[src/rtl/gray_code_counter.sv]
// Registered Gray-code counter with matching binary count and rollover pulse.
// gray and binary are both loaded from the same next-state value.
module gray_code_counter #(
  parameter int WIDTH = 4
) (
  input  logic             clk,
  input  logic             rst_n,
  input  logic             clear,
  input  logic             load,
  input  logic [WIDTH-1:0] load_bin,
  input  logic             en,
  input  logic             up,
  output logic [WIDTH-1:0] gray,
  output logic [WIDTH-1:0] binary,
  output logic             wrap
);

  localparam logic [WIDTH-1:0] ONE = WIDTH'(1);

  logic [WIDTH-1:0] cnt_q,  cnt_d;
  logic [WIDTH-1:0] gray_q, gray_d;
  logic             wrap_q, wrap_d;

  // Priority: clear, then load, then enabled up/down step, else hold.
  always_comb begin
    cnt_d  = cnt_q;
    wrap_d = 1'b0;
    if (clear) begin
      cnt_d = '0;
    end else if (load) begin
      cnt_d = load_bin;
    end else if (en) begin
      if (up) begin
        cnt_d  = cnt_q + ONE;
        wrap_d = &cnt_q;
      end else begin
        cnt_d  = cnt_q - ONE;
        wrap_d = ~|cnt_q;
      end
    end
    gray_d = cnt_d ^ (cnt_d >> 1);
  end

  always_ff @(posedge clk or negedge rst_n) begin
    if (!rst_n) begin
      cnt_q  <= '0;
      gray_q <= '0;
      wrap_q <= 1'b0;
    end else begin
      cnt_q  <= cnt_d;
      gray_q <= gray_d;
      wrap_q <= wrap_d;
    end
  end

  assign binary = cnt_q;
  assign gray   = gray_q;
  assign wrap   = wrap_q;

endmodule

[config.mk]
export PLATFORM = asap7
export DESIGN_NAME = gray_code_counter
export DESIGN_NICKNAME = d
export VERILOG_FILES = /design/src/rtl/gray_code_counter.sv
export SDC_FILE = /design/constraint.sdc
export NUM_CORES = 1
export LEC_CHECK = 0
export ABC_CLOCK_PERIOD_IN_PS = 240
export BUFFER_PORTS_ARGS = -buffer_cell BUFx2_ASAP7_75t_R
export CAP_MARGIN = 10
export CORE_MARGIN = 0.5
export CORE_UTILIZATION = 44
export CORNER = TC
export CTS_CLUSTER_DIAMETER = 8
export CTS_CLUSTER_SIZE = 25
export DETAILED_ROUTE_END_ITERATION = 6
export HOLD_SLACK_MARGIN = 10.0
export PLACE_DENSITY = 0.75
export SYNTH_ARGS = -nofsm -noshare
export SYNTH_HDL_FRONTEND = slang
export SYNTH_SLANG_ARGS = --single-unit
[constraint.sdc]
# times in ps, capacitances in fF
create_clock -name clk -period 240 [get_ports clk]
set_clock_uncertainty 10 [all_clocks]
set_input_delay 48 -clock clk [delete_from_list [all_inputs] [get_ports clk]]
set_output_delay 48 -clock clk [all_outputs]
set_load 2 [all_outputs]
[asap7_excerpts/config.mk]
# Some lines of asap7/config.mk
# The design's config.mk overrides what is set with ?=.
export DONT_USE_CELLS          = *x1p*_ASAP7* *xp*_ASAP7*
export DONT_USE_CELLS          += SDF* ICG*
export MIN_ROUTING_LAYER       ?= M2
export MIN_CLK_ROUTING_LAYER   ?= M4
export MAX_ROUTING_LAYER       ?= M7
[asap7_excerpts/tech.lef]
# Some lines of asap7/lef/asap7_tech_1x_201209.lef
LAYER M2
  TYPE ROUTING ;
  DIRECTION HORIZONTAL ;
  WIDTH 0.018 ;
  PITCH 0.045 0.036 ;
END M2
LAYER M3
  TYPE ROUTING ;
  DIRECTION VERTICAL ;
  PITCH 0.036 ;
  WIDTH 0.018 ;
END M3
LAYER M4
  TYPE ROUTING ;
  DIRECTION HORIZONTAL ;
  PITCH 0.048 ;
  WIDTH 0.024 ;
END M4
LAYER M5
  TYPE ROUTING ;
  DIRECTION VERTICAL ;
  PITCH 0.048 ;
  WIDTH 0.024 ;
END M5
LAYER M6
  TYPE ROUTING ;
  DIRECTION HORIZONTAL ;
  PITCH 0.064 ;
  WIDTH 0.032 ;
END M6
LAYER M7
  TYPE ROUTING ;
  DIRECTION VERTICAL ;
  PITCH 0.064 ;
  WIDTH 0.032 ;
  TYPE ROUTING ;
  DIRECTION VERTICAL ;
END M7
# Some lines of asap7/lef/asap7sc7p5t_28_R_1x_220121a.lef
SITE asap7sc7p5t
  CLASS CORE ;
  SIZE 0.054 BY 0.270 ;
END asap7sc7p5t
[asap7_excerpts/setRC.tcl]
# Some lines of asap7/setRC.tcl
# kohm/um and fF/um, for estimates until the routed wires are extracted.
set_layer_rc -layer M2 -resistance 4.62311E-02 -capacitance 1.84542E-01
set_layer_rc -layer M3 -resistance 3.63251E-02 -capacitance 1.53955E-01
set_layer_rc -layer M4 -resistance 2.03083E-02 -capacitance 1.89434E-01
set_layer_rc -layer M5 -resistance 1.93005E-02 -capacitance 1.71593E-01
set_layer_rc -layer M6 -resistance 1.18619E-02 -capacitance 1.76146E-01
set_layer_rc -layer M7 -resistance 1.25311E-02 -capacitance 1.47030E-01
set_wire_rc -signal -resistance 3.23151E-02 -capacitance 1.73323E-01
set_wire_rc -clock -resistance 5.13971E-02 -capacitance 1.44549E-01
[asap7_excerpts/cells.lib]
/* Excerpt of the cell library that the flow read, with its values unchanged. Cells: for some kinds
   of gate, the type with the most total area after synthesis (run 1). Some cells of the worst setup
   path after synthesis (run 1) are included. Some of that path's arcs have their delay table, with
   only the index points near the path's slews and loads. Of an arc's conditions, only those that
   set its delay on the path are kept. The other tables are samples, cut to their first index
   points. All files have the units and conditions of the first. Other cells, attributes and tables
   are omitted. */
/* asap7/lib/NLDM/asap7sc7p5t_AO_RVT_TT_nldm_211120.lib.gz */
library (asap7sc7p5t_AO_RVT_TT_nldm_211120) {
  delay_model : table_lookup;
  capacitive_load_unit (1,ff);
  leakage_power_unit : "1pW";
  time_unit : "1ps";
  voltage_unit : "1V";
  nom_temperature : 25;
  nom_voltage : 0.7;
  operating_conditions (PVT_0P7V_25C) {
    process : 1;
    temperature : 25;
    voltage : 0.7;
  }
  lu_table_template (delay_template_7x7_x1) {
    variable_1 : input_net_transition;
    variable_2 : total_output_net_capacitance;
  }
  cell (AO21x1_ASAP7_75t_R) {
    area : 0.08748;
    pin (Y) {
      direction : output;
      function : "(A1 * A2) + (B)";
      max_capacitance : 46.08;
      timing () {
        related_pin : "A2";
        timing_sense : positive_unate;
        timing_type : combinational;
        cell_rise (delay_template_7x7_x1) {
          index_1 ("5, 10, 20, 40");
          index_2 ("1.44, 2.88, 5.76, 11.52");
          values ( \
            "20.1051, 26.1078, 37.6107, 60.3662", \
            "21.6238, 27.6304, 39.1432, 61.905", \
            "24.5057, 30.5382, 42.0399, 64.8235", \
            "28.6033, 34.7902, 46.37, 69.168" \
          );
        }
      }
    }
    pin (A1) {
      direction : input;
      capacitance : 0.556025;
      rise_capacitance : 0.556025;
      fall_capacitance : 0.547479;
    }
    pin (A2) {
      direction : input;
      capacitance : 0.57002;
      rise_capacitance : 0.57002;
      fall_capacitance : 0.56961;
    }
    pin (B) {
      direction : input;
      capacitance : 0.570737;
      rise_capacitance : 0.56451;
      fall_capacitance : 0.570737;
    }
  }
}
/* asap7/lib/NLDM/asap7sc7p5t_INVBUF_RVT_TT_nldm_220122.lib.gz */
library (asap7sc7p5t_INVBUF_RVT_TT_nldm_211120) {
  cell (INVx1_ASAP7_75t_R) {
    area : 0.04374;
    leakage_power () {
      value : 51.1588;
    }
    pin (Y) {
      direction : output;
      function : "!A";
      max_capacitance : 46.08;
    }
    pin (A) {
      direction : input;
      capacitance : 0.619928;
      rise_capacitance : 0.619928;
      fall_capacitance : 0.619647;
    }
  }
}
/* asap7/lib/NLDM/asap7sc7p5t_OA_RVT_TT_nldm_211120.lib.gz */
library (asap7sc7p5t_OA_RVT_TT_nldm_211120) {
  cell (OAI21x1_ASAP7_75t_R) {
    area : 0.11664;
    leakage_power () {
      value : 140.085;
    }
    pin (Y) {
      direction : output;
      function : "(!A1 * !A2) + (!B)";
      max_capacitance : 46.08;
    }
    pin (A1) {
      direction : input;
      capacitance : 1.1124;
      rise_capacitance : 1.1124;
      fall_capacitance : 1.09705;
    }
    pin (A2) {
      direction : input;
      capacitance : 0.952497;
      rise_capacitance : 0.952497;
      fall_capacitance : 0.952422;
    }
    pin (B) {
      direction : input;
      capacitance : 1.25069;
      rise_capacitance : 1.24855;
      fall_capacitance : 1.25069;
    }
  }
}
/* asap7/lib/NLDM/asap7sc7p5t_SEQ_RVT_TT_nldm_220123.lib */
library (asap7sc7p5t_SEQ_RVT_TT_nldm_220123) {
  lu_table_template (delay_template_7x7) {
    variable_1 : input_net_transition;
    variable_2 : total_output_net_capacitance;
  }
  power_lut_template (passive_power_template_7x1) {
    variable_1 : input_transition_time;
  }
  cell (DFFASRHQNx1_ASAP7_75t_R) {
    area : 0.37908;
    leakage_power () {
      value : 288.555;
    }
    pin (QN) {
      direction : output;
      function : "IQN";
      max_capacitance : 46.08;
      timing () {
        related_pin : "CLK";
        timing_sense : non_unate;
        timing_type : rising_edge;
        cell_fall (delay_template_7x7) {
          index_1 ("5, 10, 20");
          index_2 ("2.88, 5.76, 11.52");
          values ( \
            "67.2161, 80.6453, 102.26", \
            "68.9454, 82.3745, 103.994", \
            "72.3062, 85.7377, 107.359" \
          );
        }
      }
    }
    pin (CLK) {
      direction : input;
      capacitance : 0.462899;
      rise_capacitance : 0.462899;
      fall_capacitance : 0.461096;
      internal_power () {
        when : "(!D * !RESETN * !SETN * !QN)";
        rise_power (passive_power_template_7x1) {
          index_1 ("5, 10");
          values ( \
            "0.267014, 0.264108" \
          );
        }
      }
    }
    pin (D) {
      direction : input;
      capacitance : 0.561679;
      rise_capacitance : 0.561679;
      fall_capacitance : 0.558755;
    }
    pin (RESETN) {
      direction : input;
      capacitance : 0.73979;
      rise_capacitance : 0.73979;
      fall_capacitance : 0.737324;
    }
    pin (SETN) {
      direction : input;
      capacitance : 1.07945;
      rise_capacitance : 1.07724;
      fall_capacitance : 1.07945;
    }
    ff (IQN,IQNN) {
      clear : "!SETN";
      clocked_on : "CLK";
      next_state : "!D";
      preset : "!RESETN";
    }
  }
}
/* asap7/lib/NLDM/asap7sc7p5t_SIMPLE_RVT_TT_nldm_211120.lib.gz */
library (asap7sc7p5t_SIMPLE_RVT_TT_nldm_211120) {
  lu_table_template (delay_template_7x7_x1) {
    variable_1 : input_net_transition;
    variable_2 : total_output_net_capacitance;
  }
  power_lut_template (power_template_7x7_x1) {
    variable_1 : input_transition_time;
    variable_2 : total_output_net_capacitance;
  }
  cell (AND2x2_ASAP7_75t_R) {
    area : 0.08748;
    leakage_power () {
      value : 149.786;
    }
    pin (Y) {
      direction : output;
      function : "(A * B)";
      max_capacitance : 92.16;
      timing () {
        related_pin : "B";
        timing_sense : positive_unate;
        timing_type : combinational;
        cell_rise (delay_template_7x7_x1) {
          index_1 ("5, 10");
          index_2 ("1.44, 2.88");
          values ( \
            "19.3874, 22.9997", \
            "21.042, 24.6474" \
          );
        }
      }
    }
    pin (A) {
      direction : input;
      capacitance : 0.483326;
      rise_capacitance : 0.483326;
      fall_capacitance : 0.470103;
    }
    pin (B) {
      direction : input;
      capacitance : 0.526322;
      rise_capacitance : 0.526025;
      fall_capacitance : 0.526322;
    }
  }
  cell (XNOR2x1_ASAP7_75t_R) {
    area : 0.17496;
    leakage_power () {
      value : 232.348;
    }
    pin (Y) {
      direction : output;
      function : "(A * B) + (!A * !B)";
      max_capacitance : 46.08;
      internal_power () {
        related_pin : "B";
        when : "!A";
        rise_power (power_template_7x7_x1) {
          index_1 ("5, 10, 20");
          index_2 ("0.72, 1.44");
          values ( \
            "0.302453, 0.304235", \
            "0.299944, 0.301464", \
            "0.29718, 0.298434" \
          );
        }
      }
    }
    pin (A) {
      direction : input;
      capacitance : 1.51956;
      rise_capacitance : 1.48636;
      fall_capacitance : 1.51956;
    }
    pin (B) {
      direction : input;
      capacitance : 1.51635;
      rise_capacitance : 1.50544;
      fall_capacitance : 1.51635;
    }
  }
  cell (XOR2x2_ASAP7_75t_R) {
    area : 0.16038;
    pin (Y) {
      direction : output;
      function : "(A * !B) + (!A * B)";
      max_capacitance : 92.16;
      timing () {
        related_pin : "A";
        timing_sense : negative_unate;
        timing_type : combinational;
        when : "B";
        cell_rise (delay_template_7x7_x1) {
          index_1 ("40, 80, 160");
          index_2 ("1.44, 2.88, 5.76");
          values ( \
            "42.2355, 46.0374, 52.5525", \
            "49.7168, 53.4988, 60.0022", \
            "60.4818, 64.2792, 70.7983" \
          );
        }
      }
    }
    pin (A) {
      direction : input;
      capacitance : 0.920837;
      rise_capacitance : 0.839147;
      fall_capacitance : 0.920837;
    }
    pin (B) {
      direction : input;
      capacitance : 0.972031;
      rise_capacitance : 0.972031;
      fall_capacitance : 0.964337;
    }
  }
}
# Word-level counts from Yosys, hierarchy flattened
# Cells that the tools add are included.
word_totals:
  regBits: 9
  output_inout_bits: 9
  word_cells: 17
  in_bits: 10
classes:
  n_bitwise: 1
  addsub: 2
  mux: 8
  reduce_logical: 3
op_table:
  columns: ["operator", "n"]
  rows:
  - ["$mux 4", 4]
  - ["$add 4x1->4 const B", 1]
  - ["$mux 1", 4]
  - ["$reduce_and 4->1", 1]
  - ["$reduce_or 4->1", 1]
  - ["$sub 4x1->4 const B", 1]
  - ["$xor 4x3->4", 1]
  - ["$logic_not 1->1", 1]

# Logic depth before layout (Yosys ltp)
# Gate-level depths: netlist (run 1).
logic_depth:
  depth_word: 6
  depth_mapped: 6
  ltp_nobuf: 6

# Worst setup path after synthesis (run 1)
# OpenSTA, ideal clock, no wires.
synth_path:
  path_type: "register -> register"
  startpoint: "register cnt_q[0] (netlist: binary[0])"
  endpoint: "register gray_q[0] (netlist: gray[0])"
  period_less_slack_ps: 260.9
  required_ps: 203.2
  t_arrival_ps: 224.1
  path_stages_with_launch: 6
  setup_time_ps: 26.8
  path_buffers: 0
  slack_ps: -20.9
  cell_sequence: "DFFASRHQNx1 XOR2x2 AND2x2 XNOR2x1 AO21x1 XNOR2x1"
synth_between:
  elab_chain_cells: 6
  elab_cells_between_ends: 7
  classes_between: "add/sub: 2; mux: 4; bitwise: 1"
synth_rtl:
  columns: ["item", "line", "rtl"]
  rows:
  - ["start, declared", "20", "logic [WIDTH-1:0] cnt_q, cnt_d;"]
  - ["start signal, assigned", "50", "cnt_q <= cnt_d;"]
  - ["$sub 4x1->4 / $add 4x1->4 (equally long branches)", "37, 34", null]
  - ["$mux 4", "33", "if (up) begin"]
  - ["$mux 4 *", "32", "end else if (en) begin"]
  - ["$mux 4 *", "30", "end else if (load) begin"]
  - ["$mux 4 *", "28", "if (clear) begin"]
  - ["$xor 4x3->4 *", "41", "gray_d = cnt_d ^ (cnt_d >> 1);"]
  - ["via gray_d[0]", "21", "logic [WIDTH-1:0] gray_q, gray_d;"]
  - ["end signal, assigned", "51", "gray_q <= gray_d;"]
  - ["end, declared", "21", null]
# Mark *: on every way through the listed nets, which the timed path passes. The rest lies on a longest branch.

# Worst setup path after layout (run 1)
# Ends and elaborated chain as after synthesis.

# Cells and area after synthesis (run 1), for the excerpt's cell types
synth_cell_usage:
  columns: ["cell", "n", "area_um2"]
  rows:
  - ["DFFASRHQNx1", 8, 3.033]
  - ["XNOR2x1", 4, 0.700]
  - ["AND2x2", 5, 0.437]
  - ["INVx1", 9, 0.394]
  - ["OAI21x1", 3, 0.350]
  - ["AO21x1", 2, 0.175]
  - ["XOR2x2", 1, 0.160]
  - ["other types (15)", 23, 2.289]
  - ["total", 55, 7.538]

# Slew, load and delay along the worst setup path after synthesis (run 1)
# OpenSTA, ideal clock, no wires.
synth_path_start:
  path_type: "register -> register"
  launch_clk_at_ps: 0.0
synth_arcs:
  columns: ["cell", "arc", "edge_in_out", "input_slew_ps", "fanout", "output_load_fF", "cell_delay_ps"]
  rows:
  - ["DFFASRHQNx1", "CLK->QN", "rise->fall", 0.0, 5, 5.99, 79.8]
  - ["XOR2x2", "A->Y", "fall->rise", 57.8, 1, 0.53, 43.2]
  - ["AND2x2", "B->Y", "rise->rise", 9.8, 1, 1.51, 21.2]
  - ["XNOR2x1", "B->Y", "rise->rise", 12.1, 1, 0.57, 20.6]
  - ["AO21x1", "A2->Y", "rise->rise", 15.7, 3, 3.61, 32.2]
  - ["XNOR2x1", "A->Y", "rise->rise", 35.9, 1, 0.56, 27.2]
synth_path_end:
  t_arrival_ps: 224.1
  required_ps: 203.2
  slack_ps: -20.9

==> results of run 1 <==
-- worst paths after layout --
kind	startpoint	slack, ps	cells after the start	to
max in group asynchronous	rst_n	194	2	binary[3]
worst max-delay path	binary[0]	-1	6	gray[0]
worst max register to register	binary[0]	-1	6	gray[0]
worst min register to register	binary[3]	85	2	wrap
min in group clk	load_bin[3]	45	3	binary[3]
worst min-delay path	rst_n	13	2	gray[0]
-- layer usage --
metal	vias to the layer above	wire length (um)	track usage, %
M7	-	0	0
M2	324	45	12.7
M1	236	-	-
M3	32	70	14.1
M6	0	0	0
M5	0	5	3.45
M4	10	7	2.22
-- layout make-up --
class / count / area [sq um] / share of cell area [%]
well taps: 30 / 0.875 / 7.77
repair buffers: 29 / 2.32 / 20.6
tie cells: 8 / 0.350 / 3.11
multi-input cells: 31 / 3.69 / 32.8
clock buffers: 3 / 0.219 / 1.94
inverters: 14 / 0.773 / 6.87
flip-flops and latches: 8 / 3.03 / 26.9
-- placed cells by master, fill, tap and decap left out --
cell         synthesis  routed
OR3x1                1       1
BUFx6f               0       1
OA21x2               2       2
INVx3                3       3
AND2x4               0       1
AND4x2               3       3
NAND2x1              1       1
AND2x2               5       4
AO211x2              1       1
INVx1                9       9
AND4x1               1       1
INVx2                1       1
DFFASRHQNx1          8       8
XNOR2x2              1       1
NOR2x1               1       1
INVx5                1       1
OAI21x1              3       3
BUFx2                1      22
OR4x1                3       3
TIEHIx1              1       8
AND3x1               2       2
XNOR2x1              4       4
XOR2x2               1       1
AO21x2               0       1
BUFx3                0       9
AO21x1               2       1
-- worst max-delay path: stages, from the launching register on --
cell         delay [ps]
DFFASRHQNx1          61
BUFx6f               26
XOR2x2               34
AND2x4               19
XNOR2x1              20
AO21x2               29
XNOR2x1              24
-- registers in the layout, indices dropped and copies added (netlist names) --
name,count
binary,4
gray,3
wrap,1
-- logic make-up after synthesis --
| group | after synthesis |
|---|---|
| buffers and inverters | 15 |
| DFF | 8 |
| and+or+nand+nor | 17 |
| AOI/OAI and AO/OA | 8 |
| xor gates and xnor gates | 6 |
| other | 1 |
-- metrics by stage --
stage	power, mW	cell area (sq um)	worst slack, ps
after detailed placement	0.0769	10.8	-5.74
final	0.102	11.3	-0.966
after floorplan	0.0620	7.92	-10.1
after global placement	0.0763	10.8	0.687
after global routing	0.105	11.3	-4.85
after CTS	0.102	11.2	-0.531
-- power breakdown --
group / leakage [nW] / switching [mW] / internal (mW)
registers: 1.30 / 0.00239 / 0.0340
clock network: 0.205 / 0.0120 / 0.0128
logic: 6.69 / 0.0196 / 0.0216
total: 8.19 / 0.0340 / 0.0684
-- what timing repair did --
action,CTS,global route
hold buffers,1,0
endpoints found under the setup margin,2,2
setup buffers,1,1
pin swaps,1,0
endpoints found under the hold margin,8,0
==> out/results.tsv, run 1 <==
metric	value	unit
dp.cells	117	
yosysUniqueCellTypes	22	
period_share	100	%
drv_cap	0	
drt_iter0_markers	1	
wl_per_cell	1.05	um
maxSlewViolCount	0	
utilization	68.6	%
slew_headroom	85.1	%
hold_viol	0	
rsz0062_at_grt	true	
syn_avg_cell_area	0.137	sq um
syn-cell-area	7.54	sq um
tns	-0.966	ps
path_clk_slew	15	ps
h-tree-depth	1	
die_area	26.4	sq um
synth-seq-area-share	40.2	%
cts.sinks	8	
post-synth-top-area-cell	DFFASRHQNx1	
synthAdderAreaFrac	0	%
drc	0	
violations	setup timing	
setup_viol	1	
ys_top_cells_by_area	DFFASRHQNx1 40%, XNOR2x1 9.3%, AND2x2 5.8%	
grt_pass1_vias	585	
p_leak	8.19	nW
synth_ff_type	DFFASRHQNx1	
ys_warn_count	1	
die_w	5.14	um
gp_congestion	0.510	
end_kind	flip-flop	
async_flop_share	100	%
ctsResizeCount	0	
ant_nets	0	
cts.path.max_buffers	2	
die_height	5.14	um
avgViaCountPerCell	4.89	
netlist.area_leader.share	40.2	%
cts_root_buffer	BUFx2	
core_area	16.4	sq um
core.rowCount	15	
diodes	0	
crit_path_start_kind	flip-flop	
synth-xor-area-share	13.5	%
synth-seq-cells	8	
grt_max_degree	9	
initial_core_util	46.0	%
cts-buffers-inserted	3	
clock_latency	36	ps
synth_comb_area_leader	simple AND/OR/NAND/NOR gates	
synthSimpleGateAreaFrac	21.7	%
criticalPathCategory	reg2reg	
dp.final_hpwl	115	um
drive_gt1_share	54.8	%
status	finished with violations	
dr.pass1.iters	2	
cp.required	250	ps
grt_pass1_wl	223	um
max-vdd-ir-drop	0.00376	V
synth_cells	55	
cp.arrival	251	ps
timing.final.ws_setup	-0.966	ps
cts_tree	built	
hp-class	in2async	
worstMarginPinSlew	47.8	ps
grt.overflow.total	0	
layout.cells.non_filler	123	
worstPathMaxFanout	5	
powerDensity	9100	nW/um^2
grt_usage	6.65	%
synth_compound_area_share	12.8	%
synthTopCellsByCount	9 x INVx1, 8 x DFFASRHQNx1, 5 x AND2x2	
hold_ws	12.7	ps
period_needed	241	ps
ios	19	
vias	602	
port_buffers	18	
n_fill_cell	106	
area_growth	49.3	%
fin_nets	105	
synth.most_common_cell	INVx1	
fmax	4.15	GHz
wirelength	129	um
Power figures use the tool's default switching activity.
==> run 2: changes to the inputs <==
Settings changed: MAX_ROUTING_LAYER from default to M5.
==> run 2 against run 1 <==
Net effect:
- the run still ends with setup timing unresolved
- register-to-register slack barely moved
- cell area is 0.78% lower
- combinational power decreased by 2%
- critical path depth is the same
- via count down 6.0%
- wire length is 3.1% lower
- non-clock buffer count decreased by 1
- total power is 0.74% lower
- sequential share of layout area is 0.21 points higher
- sequential cell count is the same
- global-route usage up 1.5 points
- critical endpoint unchanged
- largest power group unchanged
- highest routed layer unchanged
==> out/results.tsv, run 2 (synthesis gave the netlist of run 1 again) <==
metric	value	unit
timing.final.ws_setup	-0.377	ps
drv_cap	0	
drive_gt1_share	54.3	%
gp_congestion	0.515	
drt_iter0_markers	4	
fin_nets	104	
dr.pass1.iters	2	
dp.final_hpwl	112	um
port_buffers	18	
status	finished with violations	
critPathMaxStageDelay	61	ps
clock_latency	37	ps
n_fill_cell	95	
grt_max_degree	9	
fin_area	11.2	sq um
period_needed	240	ps
layout.cells.non_filler	122	
ios	19	
final_common_cell	BUFx2	
cts.path.max_buffers	2	
grt.overflow.total	0	
grt_pass1_vias	564	
worstMarginPinSlew	46.2	ps
initial_core_util	46.0	%
ant_nets	0	
power.total	0.102	mW
path_clk_slew	15	ps
cts.sinks	8	
crit_top_cell	XNOR2x1	
cp.arrival	250	ps
drc	0	
maxSlewViolCount	0	
violations	setup timing	
die_height	5.14	um
hp-class	in2async	
area_growth	48.2	%
max-vdd-ir-drop	0.00354	V
criticalPathCategory	reg2reg	
utilization	68.1	%
setup_viol	2	
diodes	0	
crit_path_start_kind	flip-flop	
placed_area	10.8	sq um
layout_common_cells	22 x BUFx2, 9 x INVx1, 8 x DFFASRHQNx1, 8 x TIEHIx1, 8 x BUFx3	
h-tree-depth	1	
fmax	4.16	GHz
end_kind	flip-flop	
p_leak	8.07	nW
cts_tree	built	
cp_num_buf_inv	1	
core.rowCount	15	
vias	566	
wl_per_cell	1.02	um
largest_reg_flops	4	
die_w	5.14	um
cp.required	250	ps
rsz0062_at_grt	true	
grt_usage	8.18	%
cts-buffers-inserted	3	
grt_pass1_wl	215	um
cts_root_buffer	BUFx2	
die_area	26.4	sq um
wirelength	125	um
hold_viol	0	
path_cells	BUFx6f -> XOR2x2 -> AND2x4 -> XNOR2x1 -> AO21x2 -> XNOR2x1	
dp.cells	117	
period_share	100	%
core_area	16.4	sq um
powerDensity	9100	nW/um^2
avgViaCountPerCell	4.64	
critPathLaunch	binary[0]	
worstPathMaxFanout	5	
crit_family	XOR/XNOR gates	
worstReg2RegStart	binary[0]	
slew_headroom	85.6	%
worst_path_max_delay_cell	DFFASRHQNx1	
run 2: power by group:
part	leakage [nW]	switching [mW]	internal, mW
registers	1.30	0.00236	0.0340
clock network	0.205	0.0121	0.0128
logic	6.57	0.0194	0.0211
run 2: cell type report:
cell class	count	area, sq um	area share [%]
Multi-Input combinational cell	31	3.69	33.0
Sequential cell	8	3.03	27.2
Timing Repair Buffer	28	2.23	20.0
Tap cell	30	0.875	7.83
Inverter	14	0.773	6.92
Tie cell	8	0.350	3.13
Clock buffer	3	0.219	1.96
run 2: path summary, 6_finish.rpt:
| kind | cells after the start | end | slack (ps) |
|---|---|---|---|
| worst min register to register | 2 | wrap | 85 |
| max in group asynchronous | 2 | binary[3] | 193 |
| worst min-delay path | 2 | gray[1] | 12 |
| worst max-delay path | 6 | gray[0] | -0.4 |
| min in group clk | 4 | binary[1] | 44 |
| worst max register to register | 6 | gray[0] | -0.4 |
run 2: through the flow:
step / setup slack (ps) / hold slack (ps) / TNS, ps
floorplan: -10.1 / 16.8 / -26.1
CTS: -1.23 / 11.7 / -2.35
detailed placement: -6.12 / 37.9 / -9.16
global route: -4.74 / 10.6 / -10.4
global placement: 0.639 / 38.0 / 0
finish: -0.377 / 12.1 / -0.704
run 2: worst reg2reg max path, delay by kind of cell, from the launching register on:
kind            cells  stage delay [ps]
buf+inv             1               26
flops               1               61
simple gates        1               19
compound gates      1               29
xor+xnor            3               79
run 2: per-layer routing:
layer / vias to the layer above / wire length [um] / GRT usage, %
M4: 10 / 9 / 3.01
M3: 26 / 65 / 13.0
M1: 234 / - / -
M6: 0 / 0 / -
M5: 0 / 5 / 2.63
M2: 296 / 45 / 12.3
M7: - / 0 / -
run 2: timing repair:
item	4_1_cts	5_1_grt
setup endpoints to repair	2	3
gates resized for setup	0	0
pin swaps	2	0
endpoints found under the hold margin	8	0
hold buffers	1	0
setup buffers	1	0
==> run 3: changes to the inputs <==
Settings changed: SKIP_CTS_REPAIR_TIMING from default to 1.
==> run 3 against run 2 <==
Net effect:
- the run still ends with setup timing unresolved
- sequential power about the same
- die area unchanged
- global-route usage about the same
- setup slack worse by 0.30 ps
- via count up 0.71%
- combinational power about the same
- sequential cell count unchanged
- clock power about the same
- critical path depth unchanged
- cell area unchanged
- largest cell class unchanged
==> out/results.tsv, run 3 (synthesis gave the netlist of run 1 again) <==
metric	value	unit
grtUsagem3	13.1	%
p_leak	8.07	nW
grt.overflow.total	0	
max-vdd-ir-drop	0.00354	V
use_m4	3.01	%
cts.sinks	8	
status	finished with violations	
setup_viol	1	
die_height	5.14	um
critPathLaunch	binary[0]	
final_common_cell	BUFx2	
maxSlewViolCount	0	
drt_iter0_markers	4	
dr.pass1.iters	2	
dp.final_hpwl	112	um
period_needed	241	ps
rsz0062_at_grt	true	
area_growth	48.2	%
cp.arrival	251	ps
gp_congestion	0.515	
ios	19	
drive_gt1_share	54.3	%
cts_root_buffer	BUFx2	
drv_cap	0	
largest_reg_flops	4	
initial_core_util	46.0	%
clock_latency	37	ps
grt_max_degree	9	
port_buffers	18	
violations	setup timing	
layout_common_cells	22 x BUFx2, 9 x INVx1, 8 x DFFASRHQNx1, 8 x TIEHIx1, 8 x BUFx3	
wirelength	126	um
worstMarginPinSlew	46.2	ps
cts.path.max_buffers	2	
timing.final.ws_setup	-0.678	ps
drc	0	
tns	-0.678	ps
period_share	100	%
end_kind	flip-flop	
slew_headroom	85.6	%
grt_pass1_vias	557	
fmax	4.15	GHz
worstPathMaxFanout	5	
cts-buffers-inserted	3	
cp.required	250	ps
criticalPathCategory	reg2reg	
worstReg2RegStart	binary[0]	
pre_cts_slack	-6.12	ps
cts_tree	built	
die_area	26.4	sq um
crit_path_start_kind	flip-flop	
grt.m2_usage	12.0	%
core_area	16.4	sq um
hold_viol	0	
h-tree-depth	1	
grt_usage	8.15	%
fin_nets	104	
avgViaCountPerCell	4.67	
vias	570	
busiest_layer	M3	
core.rowCount	15	
path_clk_slew	15	ps
powerDensity	9100	nW/um^2
ant_nets	0	
hp-class	in2async	
grt_pass1_wl	214	um
diodes	0	
wl_per_cell	1.03	um
die_w	5.14	um
## run 3: metrics by stage
step                      area, sq um  std cells  hold slack, ps  total power, mW  utilization [%]
after detailed placement         10.8        117            37.9           0.0768             65.8
final                            11.2        122            11.8            0.102             68.1
after global placement           10.8        117            38.0           0.0763             65.8
after floorplan                  7.92         62            16.8           0.0620                -
after CTS                        11.0        120           -3.87            0.102             67.1
after global routing             11.2        122            10.9            0.105             68.1
## run 3: layout make-up
| class | instances | area [sq um] |
|---|---|---|
| inverter | 14 | 0.773 |
| clock buffer | 3 | 0.219 |
| tap | 30 | 0.875 |
| timing repair buffer | 28 | 2.23 |
| fill | 98 | 5.23 |
| sequential | 8 | 3.03 |
| tie | 8 | 0.350 |
| multi-input combinational | 31 | 3.69 |
## run 3: layer usage
metal / share of wire (%) / routed length, um
M7: 0 / 0
M6: 0 / 0
M5: 4.0 / 5
M4: 7.9 / 10
M3: 52 / 66
M2: 35 / 44
## run 3: where the power goes
group | switching [mW] | leakage [nW] | internal, mW
registers | 0.00236 | 1.30 | 0.0340
clock network | 0.0121 | 0.205 | 0.0127
logic | 0.0194 | 6.57 | 0.0211
## run 3: worst paths after layout
kind / endpoint / slack [ps] / cells after the start
worst min register to register: wrap / 85 / 2
worst max register to register: gray[0] / -0.7 / 6
min in group clk: binary[0] / 45 / 3
max in group asynchronous: binary[3] / 193 / 2
worst max-delay path: gray[0] / -0.7 / 6
worst min-delay path: gray[0] / 12 / 2
## run 3: critical path: stages, from the launching register on
cell	delay, ps
DFFASRHQNx1	61
BUFx6f	26
XOR2x2	34
AND2x4	19
XNOR2x1	21
AO21x2	29
XNOR2x1	24
